## src/rtl/cpu_run_ctrl.sv

```systemverilog
// Run controller for the 64-bit CPU: sequences core reset, counts run/retire cycles, stops on halt or timeout.
// Latency: core_reset releases RESET_CYCLES edges after reset/start; done rises DRAIN_CYCLES edges after stop.
// Backpressure: none; start is honoured only in DONE and every output is registered.
module cpu_run_ctrl #(
  parameter int ADDR_W       = 64,
  parameter int CNT_W        = 32,
  parameter int RESET_CYCLES = 2,
  parameter int MAX_CYCLES   = 25,
  parameter int HALT_REPEAT  = 3,
  parameter int DRAIN_CYCLES = 5
) (
  input  logic              clk,
  input  logic              reset,
  input  logic              start,
  input  logic [ADDR_W-1:0] pc,
  input  logic              pc_valid,
  input  logic              retire,
  output logic              core_reset,
  output logic              running,
  output logic              done,
  output logic [1:0]        status,
  output logic [CNT_W-1:0]  cycle_count,
  output logic [CNT_W-1:0]  retire_count
);

  localparam int HOLD_W  = (RESET_CYCLES > 1) ? $clog2(RESET_CYCLES) : 1;
  localparam int DRAIN_W = (DRAIN_CYCLES > 1) ? $clog2(DRAIN_CYCLES) : 1;
  localparam int SAME_W  = $clog2(HALT_REPEAT + 1);

  localparam logic [HOLD_W-1:0]  HOLD_LAST  = HOLD_W'(RESET_CYCLES - 1);
  localparam logic [DRAIN_W-1:0] DRAIN_LAST = DRAIN_W'((DRAIN_CYCLES > 0) ? DRAIN_CYCLES - 1 : 0);
  localparam logic [SAME_W-1:0]  SAME_HALT  = SAME_W'(HALT_REPEAT);
  localparam logic [CNT_W-1:0]   CYC_LIMIT  = CNT_W'(MAX_CYCLES);

  localparam logic [1:0] ST_NONE    = 2'b00;
  localparam logic [1:0] ST_HALT    = 2'b01;
  localparam logic [1:0] ST_TIMEOUT = 2'b10;

  typedef enum logic [1:0] {
    HOLD  = 2'd0,
    RUN   = 2'd1,
    DRAIN = 2'd2,
    DONE  = 2'd3
  } state_t;

  state_t              state;
  logic [HOLD_W-1:0]   hold_cnt;
  logic [DRAIN_W-1:0]  drain_cnt;
  logic [SAME_W-1:0]   same_cnt;
  logic [ADDR_W-1:0]   last_pc;

  // A repeat of the previous valid PC extends the run; any other PC starts a new run of one.
  logic [SAME_W-1:0] same_next;
  logic [CNT_W-1:0]  cycle_next;
  logic              halt_hit;
  logic              timeout_hit;
  logic              retire_inc;

  assign same_next   = (pc == last_pc) ? same_cnt + SAME_W'(1) : SAME_W'(1);
  assign halt_hit    = pc_valid && (same_next == SAME_HALT);
  assign cycle_next  = cycle_count + CNT_W'(1);
  assign timeout_hit = (cycle_next == CYC_LIMIT);
  assign retire_inc  = retire && !(&retire_count);

  // Controller FSM with all outputs registered alongside the state.
  always_ff @(posedge clk or posedge reset) begin
    if (reset) begin
      state        <= HOLD;
      hold_cnt     <= '0;
      drain_cnt    <= '0;
      same_cnt     <= '0;
      last_pc      <= '0;
      core_reset   <= 1'b1;
      running      <= 1'b0;
      done         <= 1'b0;
      status       <= ST_NONE;
      cycle_count  <= '0;
      retire_count <= '0;
    end else begin
      case (state)
        HOLD: begin
          core_reset <= 1'b1;
          if (hold_cnt == HOLD_LAST) begin
            hold_cnt   <= '0;
            state      <= RUN;
            core_reset <= 1'b0;
            running    <= 1'b1;
          end else begin
            hold_cnt <= hold_cnt + HOLD_W'(1);
          end
        end

        RUN: begin
          cycle_count <= cycle_next;
          if (retire_inc) retire_count <= retire_count + CNT_W'(1);
          if (pc_valid) begin
            last_pc  <= pc;
            same_cnt <= same_next;
          end
          // Halt takes priority when both stop conditions land on the same edge.
          if (halt_hit || timeout_hit) begin
            status    <= halt_hit ? ST_HALT : ST_TIMEOUT;
            drain_cnt <= '0;
            if (DRAIN_CYCLES == 0) begin
              state   <= DONE;
              running <= 1'b0;
              done    <= 1'b1;
            end else begin
              state <= DRAIN;
            end
          end
        end

        DRAIN: begin
          if (retire_inc) retire_count <= retire_count + CNT_W'(1);
          if (drain_cnt == DRAIN_LAST) begin
            drain_cnt <= '0;
            state     <= DONE;
            running   <= 1'b0;
            done      <= 1'b1;
          end else begin
            drain_cnt <= drain_cnt + DRAIN_W'(1);
          end
        end

        DONE: begin
          if (start) begin
            state        <= HOLD;
            hold_cnt     <= '0;
            core_reset   <= 1'b1;
            done         <= 1'b0;
            status       <= ST_NONE;
            cycle_count  <= '0;
            retire_count <= '0;
            same_cnt     <= '0;
            last_pc      <= '0;
          end
        end

        default: state <= HOLD;
      endcase
    end
  end

endmodule

```

## config.mk

```make
export PLATFORM = asap7
export DESIGN_NAME = cpu_run_ctrl
export DESIGN_NICKNAME = d
export VERILOG_FILES = /design/src/rtl/cpu_run_ctrl.sv
export SDC_FILE = /design/constraint.sdc
export NUM_CORES = 1
export LEC_CHECK = 0
export BUFFER_PORTS_ARGS = -buffer_cell BUFx2_ASAP7_75t_R
export CORE_ASPECT_RATIO = 1.2
export CORE_UTILIZATION = 50
export CORNER = TC
export CTS_CLUSTER_DIAMETER = 25
export DETAILED_ROUTE_END_ITERATION = 16
export HOLD_SLACK_MARGIN = 2.0
export PLACE_DENSITY = 0.73
export SLEW_MARGIN = 0
export SYNTH_ARGS = -nofsm -noshare
export SYNTH_HDL_FRONTEND = slang
export SYNTH_SLANG_ARGS = --single-unit
```

## constraint.sdc

```tcl
# times in ps, capacitances in fF
create_clock -name clk -period 780 [get_ports clk]
set_clock_uncertainty 15 [all_clocks]
set_input_delay 78 -clock clk [delete_from_list [all_inputs] [get_ports clk]]
set_output_delay 78 -clock clk [all_outputs]
set_load 1 [all_outputs]
```

## asap7_excerpts/config.mk

```make
# From asap7/config.mk (excerpt)
# A value set with ?= is a default, which the design's own settings replace.
export DONT_USE_CELLS          = *x1p*_ASAP7* *xp*_ASAP7*
export DONT_USE_CELLS          += SDF* ICG*
export IO_PLACER_H             ?= M4
export IO_PLACER_V             ?= M5
export PLACE_DENSITY ?= 0.60
export MIN_ROUTING_LAYER       ?= M2
export MIN_CLK_ROUTING_LAYER   ?= M4
export MAX_ROUTING_LAYER       ?= M7
```

## asap7_excerpts/tech.lef

```lef
# From asap7/lef/asap7_tech_1x_201209.lef (excerpt)
LAYER M1
  TYPE ROUTING ;
  DIRECTION VERTICAL ;
  PITCH 0.036 ;
  WIDTH 0.018 ;
END M1
LAYER M2
  TYPE ROUTING ;
  DIRECTION HORIZONTAL ;
  WIDTH 0.018 ;
  PITCH 0.045 0.036 ;
END M2
LAYER M3
  TYPE ROUTING ;
  DIRECTION VERTICAL ;
  PITCH 0.036 ;
  WIDTH 0.018 ;
END M3
LAYER M4
  TYPE ROUTING ;
  DIRECTION HORIZONTAL ;
  PITCH 0.048 ;
  WIDTH 0.024 ;
END M4
LAYER M5
  TYPE ROUTING ;
  DIRECTION VERTICAL ;
  PITCH 0.048 ;
  WIDTH 0.024 ;
END M5
LAYER M6
  TYPE ROUTING ;
  DIRECTION HORIZONTAL ;
  PITCH 0.064 ;
  WIDTH 0.032 ;
END M6
LAYER M7
  TYPE ROUTING ;
  DIRECTION VERTICAL ;
  PITCH 0.064 ;
  WIDTH 0.032 ;
  TYPE ROUTING ;
  DIRECTION VERTICAL ;
END M7
# From asap7/lef/asap7sc7p5t_28_R_1x_220121a.lef (excerpt)
SITE asap7sc7p5t
  CLASS CORE ;
  SIZE 0.054 BY 0.270 ;
END asap7sc7p5t
```

## asap7_excerpts/setRC.tcl

```tcl
# From asap7/setRC.tcl (excerpt)
# Resistance in kohm and capacitance in fF, per um of wire. Final timing uses extracted values instead.
set_layer_rc -layer M2 -resistance 4.62311E-02 -capacitance 1.84542E-01
set_layer_rc -layer M3 -resistance 3.63251E-02 -capacitance 1.53955E-01
set_layer_rc -layer M4 -resistance 2.03083E-02 -capacitance 1.89434E-01
set_layer_rc -layer M5 -resistance 1.93005E-02 -capacitance 1.71593E-01
set_layer_rc -layer M6 -resistance 1.18619E-02 -capacitance 1.76146E-01
set_layer_rc -layer M7 -resistance 1.25311E-02 -capacitance 1.47030E-01
set_wire_rc -signal -resistance 3.23151E-02 -capacitance 1.73323E-01
set_wire_rc -clock -resistance 5.13971E-02 -capacitance 1.44549E-01
```

## asap7_excerpts/cells.lib

```liberty
/* Parts of the Liberty data used for synthesis and timing (excerpt, values as in the source). It
   holds, for a selection of cell families, the type with the most instances after synthesis (run
   1). It also covers part of the worst setup path after synthesis (run 1). Delay tables are given
   for some arcs of that path, cut to the rows and columns near its slews and loads. Units and
   nominal conditions, the same in each file, are given once. Other cells, attributes and tables are
   omitted. */
/* asap7/lib/NLDM/asap7sc7p5t_AO_RVT_TT_nldm_211120.lib.gz */
library (asap7sc7p5t_AO_RVT_TT_nldm_211120) {
  delay_model : table_lookup;
  capacitive_load_unit (1,ff);
  leakage_power_unit : "1pW";
  time_unit : "1ps";
  voltage_unit : "1V";
  nom_temperature : 25;
  nom_voltage : 0.7;
  operating_conditions (PVT_0P7V_25C) {
    process : 1;
    temperature : 25;
    voltage : 0.7;
  }
  cell (AO32x1_ASAP7_75t_R) {
    area : 0.11664;
    leakage_power () {
      value : 118.948;
    }
    pin (Y) {
      direction : output;
      function : "(A1 * A2 * A3) + (B1 * B2)";
    }
    pin (A1) {
      direction : input;
      capacitance : 0.502399;
      rise_capacitance : 0.498511;
      fall_capacitance : 0.502399;
    }
    pin (A2) {
      direction : input;
      capacitance : 0.416872;
      rise_capacitance : 0.416872;
      fall_capacitance : 0.413182;
    }
    pin (A3) {
      direction : input;
      capacitance : 0.465327;
      rise_capacitance : 0.465327;
      fall_capacitance : 0.461051;
    }
    pin (B1) {
      direction : input;
      capacitance : 0.443051;
      rise_capacitance : 0.443051;
      fall_capacitance : 0.443037;
    }
    pin (B2) {
      direction : input;
      capacitance : 0.401133;
      rise_capacitance : 0.401133;
      fall_capacitance : 0.395474;
    }
  }
}
/* asap7/lib/NLDM/asap7sc7p5t_INVBUF_RVT_TT_nldm_220122.lib.gz */
library (asap7sc7p5t_INVBUF_RVT_TT_nldm_211120) {
  lu_table_template (delay_template_7x7_x1) {
    variable_1 : input_net_transition;
    variable_2 : total_output_net_capacitance;
  }
  cell (BUFx3_ASAP7_75t_R) {
    area : 0.08748;
    pin (Y) {
      direction : output;
      function : "A";
      timing () {
        related_pin : "A";
        timing_sense : positive_unate;
        timing_type : combinational;
        cell_fall (delay_template_7x7_x1) {
          index_1 ("5, 10, 20");
          index_2 ("2.88, 5.76, 11.52");
          values ( \
            "18.8667, 22.6254, 29.2754", \
            "20.5664, 24.3236, 30.9962", \
            "24.2364, 27.9728, 34.4761" \
          );
        }
      }
    }
    pin (A) {
      direction : input;
      capacitance : 0.62959;
      rise_capacitance : 0.62959;
      fall_capacitance : 0.629566;
    }
  }
  cell (INVx1_ASAP7_75t_R) {
    area : 0.04374;
    leakage_power () {
      value : 51.1588;
    }
    pin (Y) {
      direction : output;
      function : "!A";
    }
    pin (A) {
      direction : input;
      capacitance : 0.619928;
      rise_capacitance : 0.619928;
      fall_capacitance : 0.619647;
    }
  }
}
/* asap7/lib/NLDM/asap7sc7p5t_OA_RVT_TT_nldm_211120.lib.gz */
library (asap7sc7p5t_OA_RVT_TT_nldm_211120) {
  lu_table_template (delay_template_7x7_x1) {
    variable_1 : input_net_transition;
    variable_2 : total_output_net_capacitance;
  }
  cell (OAI21x1_ASAP7_75t_R) {
    area : 0.11664;
    pin (Y) {
      direction : output;
      function : "(!A1 * !A2) + (!B)";
      timing () {
        related_pin : "A1";
        timing_sense : negative_unate;
        timing_type : combinational;
        cell_rise (delay_template_7x7_x1) {
          index_1 ("5, 10, 20");
          index_2 ("2.88, 5.76, 11.52");
          values ( \
            "18.8372, 30.0249, 52.3277", \
            "20.4185, 31.5702, 53.9106", \
            "23.7343, 34.8714, 57.1136" \
          );
        }
      }
    }
    pin (A1) {
      direction : input;
      capacitance : 1.1124;
      rise_capacitance : 1.1124;
      fall_capacitance : 1.09705;
    }
    pin (A2) {
      direction : input;
      capacitance : 0.952497;
      rise_capacitance : 0.952497;
      fall_capacitance : 0.952422;
    }
    pin (B) {
      direction : input;
      capacitance : 1.25069;
      rise_capacitance : 1.24855;
      fall_capacitance : 1.25069;
    }
  }
}
/* asap7/lib/NLDM/asap7sc7p5t_SEQ_RVT_TT_nldm_220123.lib */
library (asap7sc7p5t_SEQ_RVT_TT_nldm_220123) {
  lu_table_template (delay_template_7x7) {
    variable_1 : input_net_transition;
    variable_2 : total_output_net_capacitance;
  }
  cell (DFFASRHQNx1_ASAP7_75t_R) {
    area : 0.37908;
    leakage_power () {
      value : 288.555;
    }
    pin (QN) {
      direction : output;
      function : "IQN";
      timing () {
        related_pin : "CLK";
        timing_sense : non_unate;
        timing_type : rising_edge;
        cell_fall (delay_template_7x7) {
          index_1 ("5, 10");
          index_2 ("1.44, 2.88");
          values ( \
            "58.133, 67.2161", \
            "59.8579, 68.9454" \
          );
        }
      }
    }
    pin (CLK) {
      direction : input;
      capacitance : 0.462899;
      rise_capacitance : 0.462899;
      fall_capacitance : 0.461096;
    }
    pin (D) {
      direction : input;
      capacitance : 0.561679;
      rise_capacitance : 0.561679;
      fall_capacitance : 0.558755;
    }
    pin (RESETN) {
      direction : input;
      capacitance : 0.73979;
      rise_capacitance : 0.73979;
      fall_capacitance : 0.737324;
    }
    pin (SETN) {
      direction : input;
      capacitance : 1.07945;
      rise_capacitance : 1.07724;
      fall_capacitance : 1.07945;
    }
    ff (IQN,IQNN) {
      clear : "!SETN";
      clocked_on : "CLK";
      next_state : "!D";
      preset : "!RESETN";
    }
  }
}
/* asap7/lib/NLDM/asap7sc7p5t_SIMPLE_RVT_TT_nldm_211120.lib.gz */
library (asap7sc7p5t_SIMPLE_RVT_TT_nldm_211120) {
  lu_table_template (delay_template_7x7_x1) {
    variable_1 : input_net_transition;
    variable_2 : total_output_net_capacitance;
  }
  cell (AND2x4_ASAP7_75t_R) {
    area : 0.1458;
    pin (Y) {
      direction : output;
      function : "(A * B)";
      timing () {
        related_pin : "B";
        timing_sense : positive_unate;
        timing_type : combinational;
        cell_rise (delay_template_7x7_x1) {
          index_1 ("40, 80, 160");
          index_2 ("2.88, 5.76, 11.52");
          values ( \
            "28.2726, 31.9331, 38.3142", \
            "34.775, 38.4717, 44.768", \
            "43.2358, 47.1337, 53.5716" \
          );
        }
      }
    }
    pin (A) {
      direction : input;
      capacitance : 1.02282;
      rise_capacitance : 1.02282;
      fall_capacitance : 1.00014;
    }
    pin (B) {
      direction : input;
      capacitance : 0.986417;
      rise_capacitance : 0.98545;
      fall_capacitance : 0.986417;
    }
  }
  cell (OR3x1_ASAP7_75t_R) {
    area : 0.08748;
    pin (Y) {
      direction : output;
      function : "(A) + (B) + (C)";
      timing () {
        related_pin : "B";
        timing_sense : positive_unate;
        timing_type : combinational;
        cell_rise (delay_template_7x7_x1) {
          index_1 ("20, 40");
          index_2 ("0.72, 1.44, 2.88");
          values ( \
            "18.5964, 21.6863, 27.5411", \
            "22.7478, 25.8686, 31.7771" \
          );
        }
      }
    }
    pin (A) {
      direction : input;
      capacitance : 0.591509;
      rise_capacitance : 0.591509;
      fall_capacitance : 0.589412;
    }
    pin (B) {
      direction : input;
      capacitance : 0.553062;
      rise_capacitance : 0.541743;
      fall_capacitance : 0.553062;
    }
    pin (C) {
      direction : input;
      capacitance : 0.553348;
      rise_capacitance : 0.540973;
      fall_capacitance : 0.553348;
    }
  }
  cell (XOR2x2_ASAP7_75t_R) {
    area : 0.16038;
    leakage_power () {
      value : 239.295;
    }
    pin (Y) {
      direction : output;
      function : "(A * !B) + (!A * B)";
    }
    pin (A) {
      direction : input;
      capacitance : 0.920837;
      rise_capacitance : 0.839147;
      fall_capacitance : 0.920837;
    }
    pin (B) {
      direction : input;
      capacitance : 0.972031;
      rise_capacitance : 0.972031;
      fall_capacitance : 0.964337;
    }
  }
}
```

# --- Yosys cells after proc, flatten, opt, wreduce, memory -nomap -nowiden ---
# Index checks and enable logic that the tools add are counted.
word_totals:
  ff_bits: 141
  latchBits: 0
  ram_bits: 0
  romBits: 0
  out_inout_bits: 69
  wordCells: 83
  n_memories: 0
op_classes:
  add_sub_neg: 5
  mul: 0
  div: 0
  magnitude_cmp: 0
  eq_ne: 13
  shift: 0
  n_mux: 32
  n_bitwise: 0
  reduce_logical: 22
op_table:
  columns: ["operator", "count"]
  rows:
  - ["64-bit 2-to-1 mux", 2]
  - ["32-bit case mux with 2 select lines", 2]
  - ["64-bit case mux with 2 select lines", 1]
  - ["32-bit by 1-bit adder with 32-bit output (second input constant)", 2]
  - ["64-bit == test", 1]
  - ["32-bit 2-to-1 mux", 2]
  - ["32-bit by 5-bit == test with 1-bit output (second input constant)", 1]
  - ["32-bit AND reduction", 1]
  - ["2-bit 2-to-1 mux", 8]
  - ["3-bit AND reduction", 5]
  - ["2-bit nonzero test", 6]
  - ["2-bit != test (second input constant)", 5]
  - ["1-bit case mux with 2 select lines", 4]
  - ["2-bit case mux with 2 select lines", 2]
  - ["2-bit case mux with 4 select lines", 1]
  - ["1-bit 2-to-1 mux", 7]
  - ["2-bit == test (second input constant)", 3]
  - ["3-bit 2-to-1 mux", 2]
  - ["3-bit case mux with 2 select lines", 1]
  - ["2-bit AND reduction", 3]
  - ["4-bit AND reduction", 1]
  - ["3-bit by 1-bit adder with 3-bit output (second input constant)", 1]
  - ["3-bit == test (second input constant)", 1]
  - ["2-bit by 1-bit adder with 2-bit output (second input constant)", 1]
  - ["8 further kinds", 9]

# --- Logic depth before layout (Yosys ltp) ---
# Gate-level depths: netlist (run 1).
logic_depth:
  depth_word: 7
  mapped_depth: 10

# --- Worst setup path after synthesis (run 1) ---
# OpenSTA, ideal clock, no wires.
synth_path:
  path_kind: "reg2reg"
  startpoint: "reg retire_count[3]"
  endpoint: "reg retire_count[18]"
  setup_ps: 18.8
  arrival_time_ps: 405.6
  required_time_ps: 746.2
  slack_ps: 340.6
  path_stages_with_launch: 11
  path_buffers: 2
  cell_sequence: "DFFASRHQNx1 -> OR4x2 -> OR5x1 -> OR4x1 -> BUFx3 -> OR2x2 -> OAI21x1 -> AND2x4 -> BUFx3 -> OR3x1 -> OA21x2"
synth_between:
  elab_chain_cells: 5
  elab_cells_between_ends: 8
  classes_between: "add/sub: 1; eq/ne: 1; mux: 2; reduce/logical: 4"
synth_lines:
  columns: ["item", "line_no", "rtl"]
  rows:
  - ["from (decl)", "23", "output logic [CNT_W-1:0] retire_count"]
  - ["from (signal assigned)", "95", "if (retire_inc) retire_count <= retire_count + CNT_W'(1);"]
  - ["from (signal assigned)", "115", "if (retire_inc) retire_count <= retire_count + CNT_W'(1);"]
  - ["branches (longest 5 deep; another with 32-bit by 1-bit adder with 32-bit output)", null, null]
# Several ways; the timed one is not identified. The select of a mux whose other input is x is not followed.
# A chain may end at the register's enable or synchronous reset.

# --- Final worst setup path (run 1) ---
layout_path:
  startpoint: "reg retire_count[1]"
  endpoint: "reg retire_count[13]"
# Same word-level chain as after synthesis.

# --- Use of the excerpt's cells after synthesis (run 1) ---
synth_cells_by_type:
  columns: ["cell_type", "count", "total_area_um2"]
  rows:
  - ["INVx1", 149, 6.517]
  - ["DFFASRHQNx1", 141, 53.450]
  - ["AO32x1", 74, 8.631]
  - ["XOR2x2", 57, 9.142]
  - ["OAI21x1", 36, 4.199]
  - ["OR3x1", 31, 2.712]
  - ["BUFx3", 5, 0.437]
  - ["AND2x4", 1, 0.146]
  - ["other types (29)", 351, 35.400]
  - ["total", 845, 120.635]

# --- Worst setup path after synthesis (run 1), arc by arc ---
# OpenSTA, ideal clock, no wires.
synth_launch:
  path_kind: "reg2reg"
  launch_clk_at_ps: 0.0
synth_path_arcs:
  columns: ["cell_type", "pins", "edges", "input_transition_ps", "output_load_fF", "cell_delay_ps", "t_out_ps"]
  rows:
  - ["DFFASRHQNx1", "CLK -> QN", "rise -> fall", 0.0, 2.14, 60.8, 60.8]
  - ["OR4x2", "D -> Y", "fall -> fall", 32.8, 4.83, 60.2, 121.0]
  - ["OR5x1", "C -> Y", "fall -> fall", 29.4, 3.78, 63.5, 184.5]
  - ["OR4x1", "D -> Y", "fall -> fall", 37.5, 0.63, 42.0, 226.5]
  - ["BUFx3", "A -> Y", "fall -> fall", 13.9, 5.78, 25.8, 252.3]
  - ["OR2x2", "A -> Y", "fall -> fall", 17.5, 3.32, 30.9, 283.3]
  - ["OAI21x1", "A1 -> Y", "fall -> rise", 17.5, 4.30, 28.4, 311.7]
  - ["AND2x4", "B -> Y", "rise -> rise", 44.8, 2.32, 28.3, 340.0]
  - ["BUFx3", "A -> Y", "rise -> rise", 11.5, 7.15, 26.1, 366.1]
  - ["OR3x1", "B -> Y", "rise -> rise", 25.0, 0.57, 19.0, 385.1]
  - ["OA21x2", "B -> Y", "rise -> rise", 9.1, 0.56, 20.5, 405.6]
synth_capture:
  arrival_time_ps: 405.6
  required_time_ps: 746.2
  slack_ps: 340.6

==> results_dict.tcl, run 1 <==
set metrics [dict create \
    status "finished clean" \
    dp_hpwl_um 1794 \
    cts_setup_buffers 0 \
    dieArea_um2 307.6 \
    grt_max_degree 80 \
    clockBufferDepth 2 \
    first_iter_violations 364 \
    relSlewSlack_pct 31.29 \
    grt_pass1_vias 8322 \
    vias 9370 \
    post-place-ws_ps 227.9 \
    ios 138 \
    port_buffers 137 \
    cts_hold_buf 21 \
    yosys.area.top_type_share_pct 44.31 \
    gp_congestion 0.5516 \
    critPathKind "flop to flop" \
    async_flop_share_pct 100.0 \
    overflow 0 \
    wirelength_um 2599 \
    numCtsBuffers 17 \
    fin_crit_ps 560.5 \
    yosysSeqAreaShare_pct 44.31 \
    m2Wirelength_um 927 \
    layout.nets 1231 \
    clkTransAtPathRegs_ps 16 \
    die_h_um 19.02 \
    max_freq_mhz 1784 \
    setup_tns_ps 0 \
    required_ps 829 \
    drc 0 \
    synthTopCellsByArea "DFFASRHQNx1, XOR2x2, AO32x1" \
    synth_top_cell_by_area "DFFASRHQNx1" \
    p_clk_share_pct 22.6 \
    htree_levels 4 \
    worst_slack_ps 219.5 \
    avgSynthCellArea_um2 0.1428 \
    cp_data_arrival_time_ps 610 \
    p_seq_share_pct 36.3 \
    ant_nets 0 \
    power.leakage_uw 0.1036 \
    placementRows 62 \
    cp-start-kind "flop" \
    yosysMostFrequentCell "INVx1" \
    fp.dieW_um 16.18 \
    slew_viol_final 0 \
    pwr_density_cell_nw_per_um2 6293 \
    wire_per_inst_um 2.001 \
    p_int_uw 585.7 \
    cts_tree "done" \
    avgViaCountPerCell 7.213 \
    maxCapViolations 0 \
    m4_length_um 263 \
    cts.sinks 141 \
    rsz0062_at_grt "no" \
    antenna_cells 0 \
    swShare_pct 36.70 \
    hold_viol 0 \
    period_share_pct 71.85 \
    clkLatencyLatePin_ps 88 \
    tightest_slew_ps 219.9 \
    dr.pass1.iters 4 \
    grt_use_total_pct 10.08 \
    syn_area_um2 120.6 \
    initial_core_util_pct 50.94 \
    synth_common_cells "INVx1, DFFASRHQNx1, AO32x1, XOR2x2, AO21x1" \
    path_max_fanout 25 \
    p_comb_share_pct 41.0 \
    cts_root_buffer "BUFx4" \
    ctsResizeCount 0 \
    synth_cell_types 37 \
    ys_seq_elements 141 \
    wl_m3_um 1334 \
    power_switching_uw 339.6 \
    synth_ff_type "DFFASRHQNx1" \
    hp-class "primary input to flop" \
    end_kind "flop" \
    area_growth_pct 21.90 \
    yosysWarnings 1 \
    grt_pass1_wl_um 4104 \
    fp.coreArea_um2 236.8 \
    place_area_um2 137.3 \
    final_area_um2 147.1 \
    whs_ps 4.005 \
    final_layout_size_suffix_gt1_share_pct 33.79 \
    setup_violations 0 \
    synth_cells 845 \
    ir_worst_vdd_v 0.002414 \
]
==> power groups by stage <==
stage	sequential (uW)	clock, uW	combinational (uW)
after floorplan	329	0	337
after global placement	338	0	372
after detailed placement	341	0	374
after CTS	336	211	377
after global routing	342	218	400
final	336	210	380
==> state kept, by name (all words and copies together), names as in the netlist <==
register      count
state             2
last_pc          64
same_cnt          2
drain_cnt         3
status            2
hold_cnt          1
core_reset        1
done              1
retire_count     32
cycle_count      32
running           1
==> critical path, cell delays in order (launching register included) <==
cell and delay, ps:
DFFASRHQNx1 69, OR4x2 62, OR5x1 67, OR4x1 68, OR2x2 40, OAI21x1 102, AND2x4 63, AO21x1 24
OA21x2 20
==> cell type report <==
type | instances | area, um2
Clock buffer | 22 | 4.228
Tie cell | 141 | 6.167
Clock inverter | 10 | 0.9477
Sequential cell | 141 | 53.45
Multi-Input combinational cell | 508 | 57.15
Inverter | 149 | 6.561
Timing Repair Buffer | 204 | 14.93
Tap cell | 124 | 3.616
Fill cell | 1254 | 89.78
==> per-stage QoR <==
| step | power (uW) | utilization, % | std cells |
|---|---|---|---|
| finish | 925.4 | 62.09 | 1299 |
| global route | 960.6 | 62.09 | 1299 |
| CTS | 924.3 | 60.80 | 1257 |
| detailed placement | 714.5 | 57.97 | 1204 |
| global placement | 710.0 | 57.97 | 1204 |
| floorplan | 665.3 | - | 985 |
==> cell families after synthesis <==
family | count (synthesis) | share of synthesized area [%]
other | 1 | 0.03626
AO/OA/AOI/OAI | 244 | 22.98
flip-flops | 141 | 44.31
AND/OR/NAND/NOR | 201 | 16.03
XOR/XNOR | 63 | 8.376
buffers and inverters | 195 | 8.279
==> final timing paths <==
kind | startpoint | endpoint | slack [ps] | cells past startpoint
max | retire_count[1] | retire_count[13] | 220 | 8
min | pc[22] | last_pc[22] | 4 | 2
max reg2reg | retire_count[1] | retire_count[13] | 220 | 8
min reg2reg | retire_count[16] | retire_count[16] | 46 | 1
max in group asynchronous | reset | last_pc[52] | 549 | 3
min in group asynchronous | reset | retire_count[0] | 12 | 2
==> layer usage <==
metal  vias up  global-route usage [%]
M6           0                       0
M1        3486                       -
M5           2                   2.656
M2        5201                   23.41
M7           -                       0
M3         604                   20.63
M4          77                   2.736
==> cell usage in the layout, fill, tap and decap left out, types with 2 or more instances in the layout <==
cell type and n:
OR3x1 31, DFFASRHQNx1 141, TIEHIx1 141, OAI22x1 8
BUFx10 19, AO31x2 4, INVx3 2, AO221x1 2
OA21x2 39, AOI22x1 6, AOI21x1 4, AO21x1 55
NOR3x1 5, OR5x1 9, OA22x2 4, AND2x2 11
INVx1 148, INVx6 2, XOR2x2 57, BUFx3 4
XNOR2x2 6, INVx4 4, NAND2x1 18, INVx5 3
AND4x1 14, AO32x1 74, AND3x1 26, AND5x1 13
OR2x2 27, AOI221x1 2, OAI21x1 36, BUFx2 201
NOR2x1 18, OA211x2 7, OR4x1 26
Note: power is estimated with default switching activity, not from simulation.
==> inputs of run 2 (changes only) <==
--- a/config.mk
+++ b/config.mk
@@ -5,6 +5,7 @@
 export SDC_FILE = /design/constraint.sdc
 export NUM_CORES = 1
 export LEC_CHECK = 0
+export ABC_AREA = 1
 export BUFFER_PORTS_ARGS = -buffer_cell BUFx2_ASAP7_75t_R
 export CORE_ASPECT_RATIO = 1.2
 export CORE_UTILIZATION = 50
@@ -12,7 +13,7 @@
 export CTS_CLUSTER_DIAMETER = 25
 export DETAILED_ROUTE_END_ITERATION = 16
 export HOLD_SLACK_MARGIN = 2.0
-export PLACE_DENSITY = 0.73
+export PLACE_DENSITY = 0.72
 export SLEW_MARGIN = 0
 export SYNTH_ARGS = -nofsm -noshare
 export SYNTH_HDL_FRONTEND = slang
==> constraint.sdc (replaced) <==
# times in ps, capacitances in fF
create_clock -name clk -period 580 [get_ports clk]
set_clock_uncertainty 15 [all_clocks]
set_input_delay 58 -clock clk [delete_from_list [all_inputs] [get_ports clk]]
set_output_delay 58 -clock clk [all_outputs]
set_load 1 [all_outputs]
==> results_dict.tcl, run 2 <==
set metrics [dict create \
    status "finished clean" \
    antenna_cells 0 \
    final_layout_size_suffix_gt1_share_pct 29.75 \
    cp_data_arrival_time_ps 532 \
    pwr_density_cell_nw_per_um2 6878 \
    dp_hpwl_um 2134 \
    async_flop_share_pct 100.0 \
    cts.sinks 141 \
    grt_pass1_vias 10110 \
    max_freq_mhz 2072 \
    ys_seq_elements 141 \
    port_buffers 137 \
    setup_violations 0 \
    slew_viol_final 0 \
    placementRows 67 \
    layout.nets 1510 \
    grt_max_degree 86 \
    cts_root_buffer "BUFx4" \
    place_area_um2 155.8 \
    critPathKind "flop to flop" \
    cp.depth 12 \
    slowest_delay_ps 84 \
    fp.dieW_um 17.17 \
    layout_common_cells "BUFx2, INVx1, NOR2x1, DFFASRHQNx1, TIEHIx1" \
    rsz0062_at_grt "no" \
    setup_tns_ps 0 \
    ir_worst_vdd_v 0.003104 \
    n_fill_cell 1464 \
    grt_pass1_wl_um 4894 \
    cts_setup_buffers 0 \
    grt_use_total_pct 10.75 \
    avgViaCountPerCell 6.618 \
    end_kind "flop" \
    largest_reg_flops 64 \
    area_growth_pct 23.30 \
    gp_congestion 0.6084 \
    cp-start-kind "flop" \
    die_h_um 20.20 \
    dieArea_um2 346.8 \
    avgSynthCellArea_um2 0.1320 \
    ios 138 \
    clkLatencyLatePin_ps 85 \
    synth_ff_type "DFFASRHQNx1" \
    reg2regPathDepth 12 \
    top_regs "last_pc (64), cycle_count (32), retire_count (32)" \
    hold_depth 4 \
    yosysSeqAreaShare_pct 38.72 \
    hp-class "primary input to flop" \
    multi_input_area_um2 72.62 \
    regArea_um2 53.45 \
    clkTransAtPathRegs_ps 15 \
    synthTopCellsByArea "DFFASRHQNx1, NOR2x1, NAND2x1" \
    numCtsBuffers 17 \
    slowest_stage "NAND2x2" \
    ant_nets 0 \
    wire_per_inst_um 1.916 \
    syn_area_um2 138.1 \
    power.leakage_uw 0.1216 \
    total_power_uw 1171 \
    finish.cell_count_without_fillers 1586 \
    drc 0 \
    path_max_fanout 22 \
    crit_chain "NOR2x2, AND3x1, AND3x4, NAND2x2, NOR2x2, NAND2x2, NOR2x2, NAND2x1, OAI21x1, NAND2x2, NOR2x1, NOR2x1" \
    path_delay_family "simple AND/OR/NAND/NOR gates" \
    synth_common_cells "INVx1, DFFASRHQNx1, NOR2x1, NAND2x1, AO32x1" \
    fin_crit_ps 482.7 \
    fp.coreArea_um2 273.5 \
    critPathBufInv 0 \
    ctsResizeCount 0 \
    yosys.area.top_type_share_pct 38.72 \
    relSlewSlack_pct 28.08 \
    synth_cell_types 32 \
    yosysMostFrequentCell "INVx1" \
    synth_top_cell_by_area "DFFASRHQNx1" \
    dr.pass1.iters 4 \
    yosysWarnings 1 \
    mostFrequentLayoutCell "BUFx2" \
    tightest_slew_ps 230.2 \
    required_ps 629 \
    period_share_pct 83.22 \
    maxCapViolations 0 \
    clockBufferDepth 2 \
    first_iter_violations 205 \
    synth_cells 1046 \
    wirelength_um 3039 \
    overflow 0 \
    final_area_um2 170.2 \
    initial_core_util_pct 50.47 \
    vias 10500 \
    htree_levels 4 \
    regMostFlops "last_pc" \
    cts_tree "done" \
    hold_viol 0 \
    dp.cells 1426 \
]
## run 2: cell types whose count changed in the layout (fill, tap and decap cells not counted), moves of 20 or more
cell / delta
NOR2x1: +123
NAND2x1: +111
BUFx2: +67
INVx1: +49
XNOR2x2: +49
AO21x1: -41
OA21x2: -34
XOR2x2: -33
AOI21x1: +31
OR2x2: -24
OR4x1: -22
AO32x1: +20
## run 2: logic make-up (layout without fill, tap and decap cells)
group	count (synthesis)	after routing	share of synthesized area, %
AND/OR/NAND/NOR	375	375	25.82
flip-flops	141	141	38.72
XOR/XNOR	79	79	9.177
AO/OA/AOI/OAI	210	210	17.60
buffers and inverters	240	506	8.649
other	1	141	0.03168
## run 2: area by class of cell
class | count | share of cell area [%]
Multi-Input combinational cell | 664 | 42.66
Sequential cell | 141 | 31.40
Timing Repair Buffer | 274 | 11.86
Inverter | 202 | 5.268
Tie cell | 141 | 3.623
Clock buffer | 22 | 2.484
Tap cell | 134 | 2.296
Clock inverter | 8 | 0.4026
## run 2: routing by layer
metal	global-route usage [%]	vias to the layer above	wire length, um
M7	0	-	0
M6	0	0	0
M5	2.900	0	99
M4	2.031	110	254
M3	23.83	622	1631
M2	23.27	5721	1053
M1	-	4043	-
## run 2: what timing repair did
item,in CTS,in global routing
hold endpoints to repair,87,0
endpoints found under the setup margin,0,0
hold buffers,130,0
## run 2: final timing paths
path | end | startpoint | slack (ps)
setup / recovery | retire_count[18] | retire_count[0] | 97
setup reg to reg | retire_count[18] | retire_count[0] | 97
max in group asynchronous | drain_cnt[2] | reset | 399
hold / removal | retire_count[31] | start | 9
min in group asynchronous | last_pc[8] | reset | 12
hold reg to reg | retire_count[7] | retire_count[7] | 42
## run 2: worst min-delay path, cell delays in order
cell and delay (ps):
BUFx2 14, BUFx2 17, AND2x2 24, AOI21x1 9
## run 2: report_power, final
group          leakage, uW  internal, uW  switching [uW]
clock              0.00705           156             119
combinational       0.0931           223             278
sequential          0.0214           324            70.5
## run 2: through the flow
step	setup slack (ps)	util (%)	hold WS [ps]
5_1_grt	74.68	62.23	4.650
6_report	97.31	62.23	9.270
3_3_place_gp	107.2	56.97	41.71
2_1_floorplan	158.3	-	39.49
4_1_cts	96.76	62.23	5.943
3_5_place_dp	98.08	56.97	42.49
==> inputs of run 3 (changes only) <==
--- a/config.mk
+++ b/config.mk
@@ -5,7 +5,7 @@
 export SDC_FILE = /design/constraint.sdc
 export NUM_CORES = 1
 export LEC_CHECK = 0
-export ABC_AREA = 1
+export ABC_AREA = 0
 export BUFFER_PORTS_ARGS = -buffer_cell BUFx2_ASAP7_75t_R
 export CORE_ASPECT_RATIO = 1.2
 export CORE_UTILIZATION = 50
@@ -13,7 +13,7 @@
 export CTS_CLUSTER_DIAMETER = 25
 export DETAILED_ROUTE_END_ITERATION = 16
 export HOLD_SLACK_MARGIN = 2.0
-export PLACE_DENSITY = 0.72
+export PLACE_DENSITY = 0.73
 export SLEW_MARGIN = 0
 export SYNTH_ARGS = -nofsm -noshare
 export SYNTH_HDL_FRONTEND = slang
==> constraint.sdc (replaced) <==
# times in ps, capacitances in fF
create_clock -name clk -period 505 [get_ports clk]
set_clock_uncertainty 15 [all_clocks]
set_input_delay 50.5 -clock clk [delete_from_list [all_inputs] [get_ports clk]]
set_output_delay 50.5 -clock clk [all_outputs]
set_load 1 [all_outputs]
==> results_dict.tcl, run 3 (synthesized netlist as in run 1, its figures left out) <==
set metrics [dict create \
    whs_ps 8.047 \
    ir_worst_vdd_v 0.003648 \
    worst_slack_ps 36.44 \
    fin_crit_ps 468.6 \
    ant_nets 0 \
    htree_levels 4 \
    path_delay_family "simple AND/OR/NAND/NOR gates" \
    post-place-ws_ps 48.65 \
    fp.coreArea_um2 236.8 \
    cts_hold_buf 132 \
    path_max_fanout 11 \
    m4_length_um 276 \
    overflow 0 \
    wl_m3_um 1464 \
    reg2reg_to "state[1]" \
    drc 0 \
    grt.m4_usage_pct 3.003 \
    largest_reg_flops 64 \
    pwr_density_cell_nw_per_um2 9442 \
    numCtsBuffers 17 \
    ios 138 \
    clkTransAtPathRegs_ps 16 \
    cp-startpoint "cycle_count[1]" \
    m2Wirelength_um 949 \
    setup_violations 0 \
    area_growth_pct 27.09 \
    power.leakage_uw 0.1105 \
    layout_common_cells "BUFx2, INVx1, DFFASRHQNx1, TIEHIx1, AO32x1" \
    grt_pass1_wl_um 4435 \
    clockBufferDepth 2 \
    cp.depth 8 \
    crit_chain "OR4x1, OR2x2, OR3x1, OR4x1, AOI221x1, AND4x1, NOR2x1, OAI22x1" \
    reg2regPathDepth 8 \
    required_ps 548 \
    cts.sinks 141 \
    slowest_stage "OR4x1" \
    cts_tree "done" \
    top_usage_layer "M2" \
    n_fill_cell 1232 \
    grt_pass1_vias 8842 \
    endpoint "state[1]" \
    final_area_um2 153.3 \
    cts_root_buffer "BUFx4" \
    slew_viol_final 0 \
    status "finished clean" \
    fp.dieW_um 16.18 \
    cp_common_cell "OR4x1" \
    cts_setup_buffers 0 \
    critPathBufInv 0 \
    hold_viol 0 \
    total_power_uw 1448 \
    dr.pass1.iters 4 \
    tightest_slew_ps 209.7 \
    grtUsagem3_pct 23.04 \
    grt_max_degree 86 \
    top_regs "last_pc (64), cycle_count (32), retire_count (32)" \
    maxCapViolations 0 \
    setup_tns_ps 0 \
    gp_congestion 0.5560 \
    cp_data_arrival_time_ps 512 \
    place_area_um2 138.7 \
    use_m2_pct 24.26 \
    slowest_delay_ps 81 \
    dp_hpwl_um 1854 \
    mostFrequentLayoutCell "BUFx2" \
    end_kind "flop" \
    wire_per_inst_um 2.009 \
    timing.reg2reg.setup_slack_ps 36 \
    regMostFlops "last_pc" \
    rsz0062_at_grt "no" \
    dieArea_um2 307.6 \
    die_h_um 19.02 \
    cp-start-kind "flop" \
    first_iter_violations 243 \
    period_share_pct 92.79 \
    ctsResizeCount 0 \
    relSlewSlack_pct 34.47 \
    grt_use_total_pct 10.94 \
    antenna_cells 0 \
    clkLatencyLatePin_ps 86 \
    layout.nets 1315 \
    hp-class "primary input to flop" \
    max_freq_mhz 2134 \
    final_layout_size_suffix_gt1_share_pct 38.20 \
    vias 9753 \
    port_buffers 137 \
    critPathKind "flop to flop" \
    initial_core_util_pct 50.94 \
    avgViaCountPerCell 7.052 \
    regToRegStartpoint "cycle_count[1]" \
    placementRows 62 \
    wirelength_um 2779 \
]
## run 3: worst register-to-register path, stage delays in order, from the launching register on
cell and delay (ps):
DFFASRHQNx1 77, OR4x1 81, OR2x2 47, OR3x1 48
OR4x1 57, AOI221x1 22, AND4x1 48, NOR2x1 29
OAI22x1 19
## run 3: per-stage QoR
stage | std cells | utilization (%)
2_1_floorplan | 985 | -
3_3_place_gp | 1219 | 58.54
3_5_place_dp | 1219 | 58.54
4_1_cts | 1383 | 64.73
5_1_grt | 1383 | 64.73
6_report | 1383 | 64.73
## run 3: area by class of cell
class | count | area [um2] | area share, %
clock inverter | 11 | 1.006 | 0.6562
tap | 124 | 3.616 | 2.359
tie | 141 | 6.167 | 4.023
timing repair buffer | 288 | 21.33 | 13.91
multi-input combinational | 508 | 57.15 | 37.28
inverter | 149 | 6.561 | 4.280
clock buffer | 21 | 4.024 | 2.625
sequential | 141 | 53.45 | 34.86
## run 3: worst min path at each step
stage | start | endpoint | slack, ps | cells after the start
finish | start | done | 8 | 4
global placement | retire_count[16] | retire_count[16] | 45 | 1
detailed placement | retire_count[16] | retire_count[16] | 45 | 1
floorplan | retire_count[16] | retire_count[16] | 43 | 1
global route | pc[20] | last_pc[20] | 4 | 4
CTS | start | done | 4 | 4
## run 3: per-layer routing
layer / share of wire, % / vias up
M1: - / 3654
M2: 34 / 5378
M3: 53 / 633
M4: 9.9 / 88
M5: 3.2 / 0
M6: 0 / 0
M7: 0 / -
## run 3: power breakdown
part           total [uW]  internal [uW]  switching (uW)
sequential            514            418            96.0
clock                 316            174             142
combinational         618            321             296
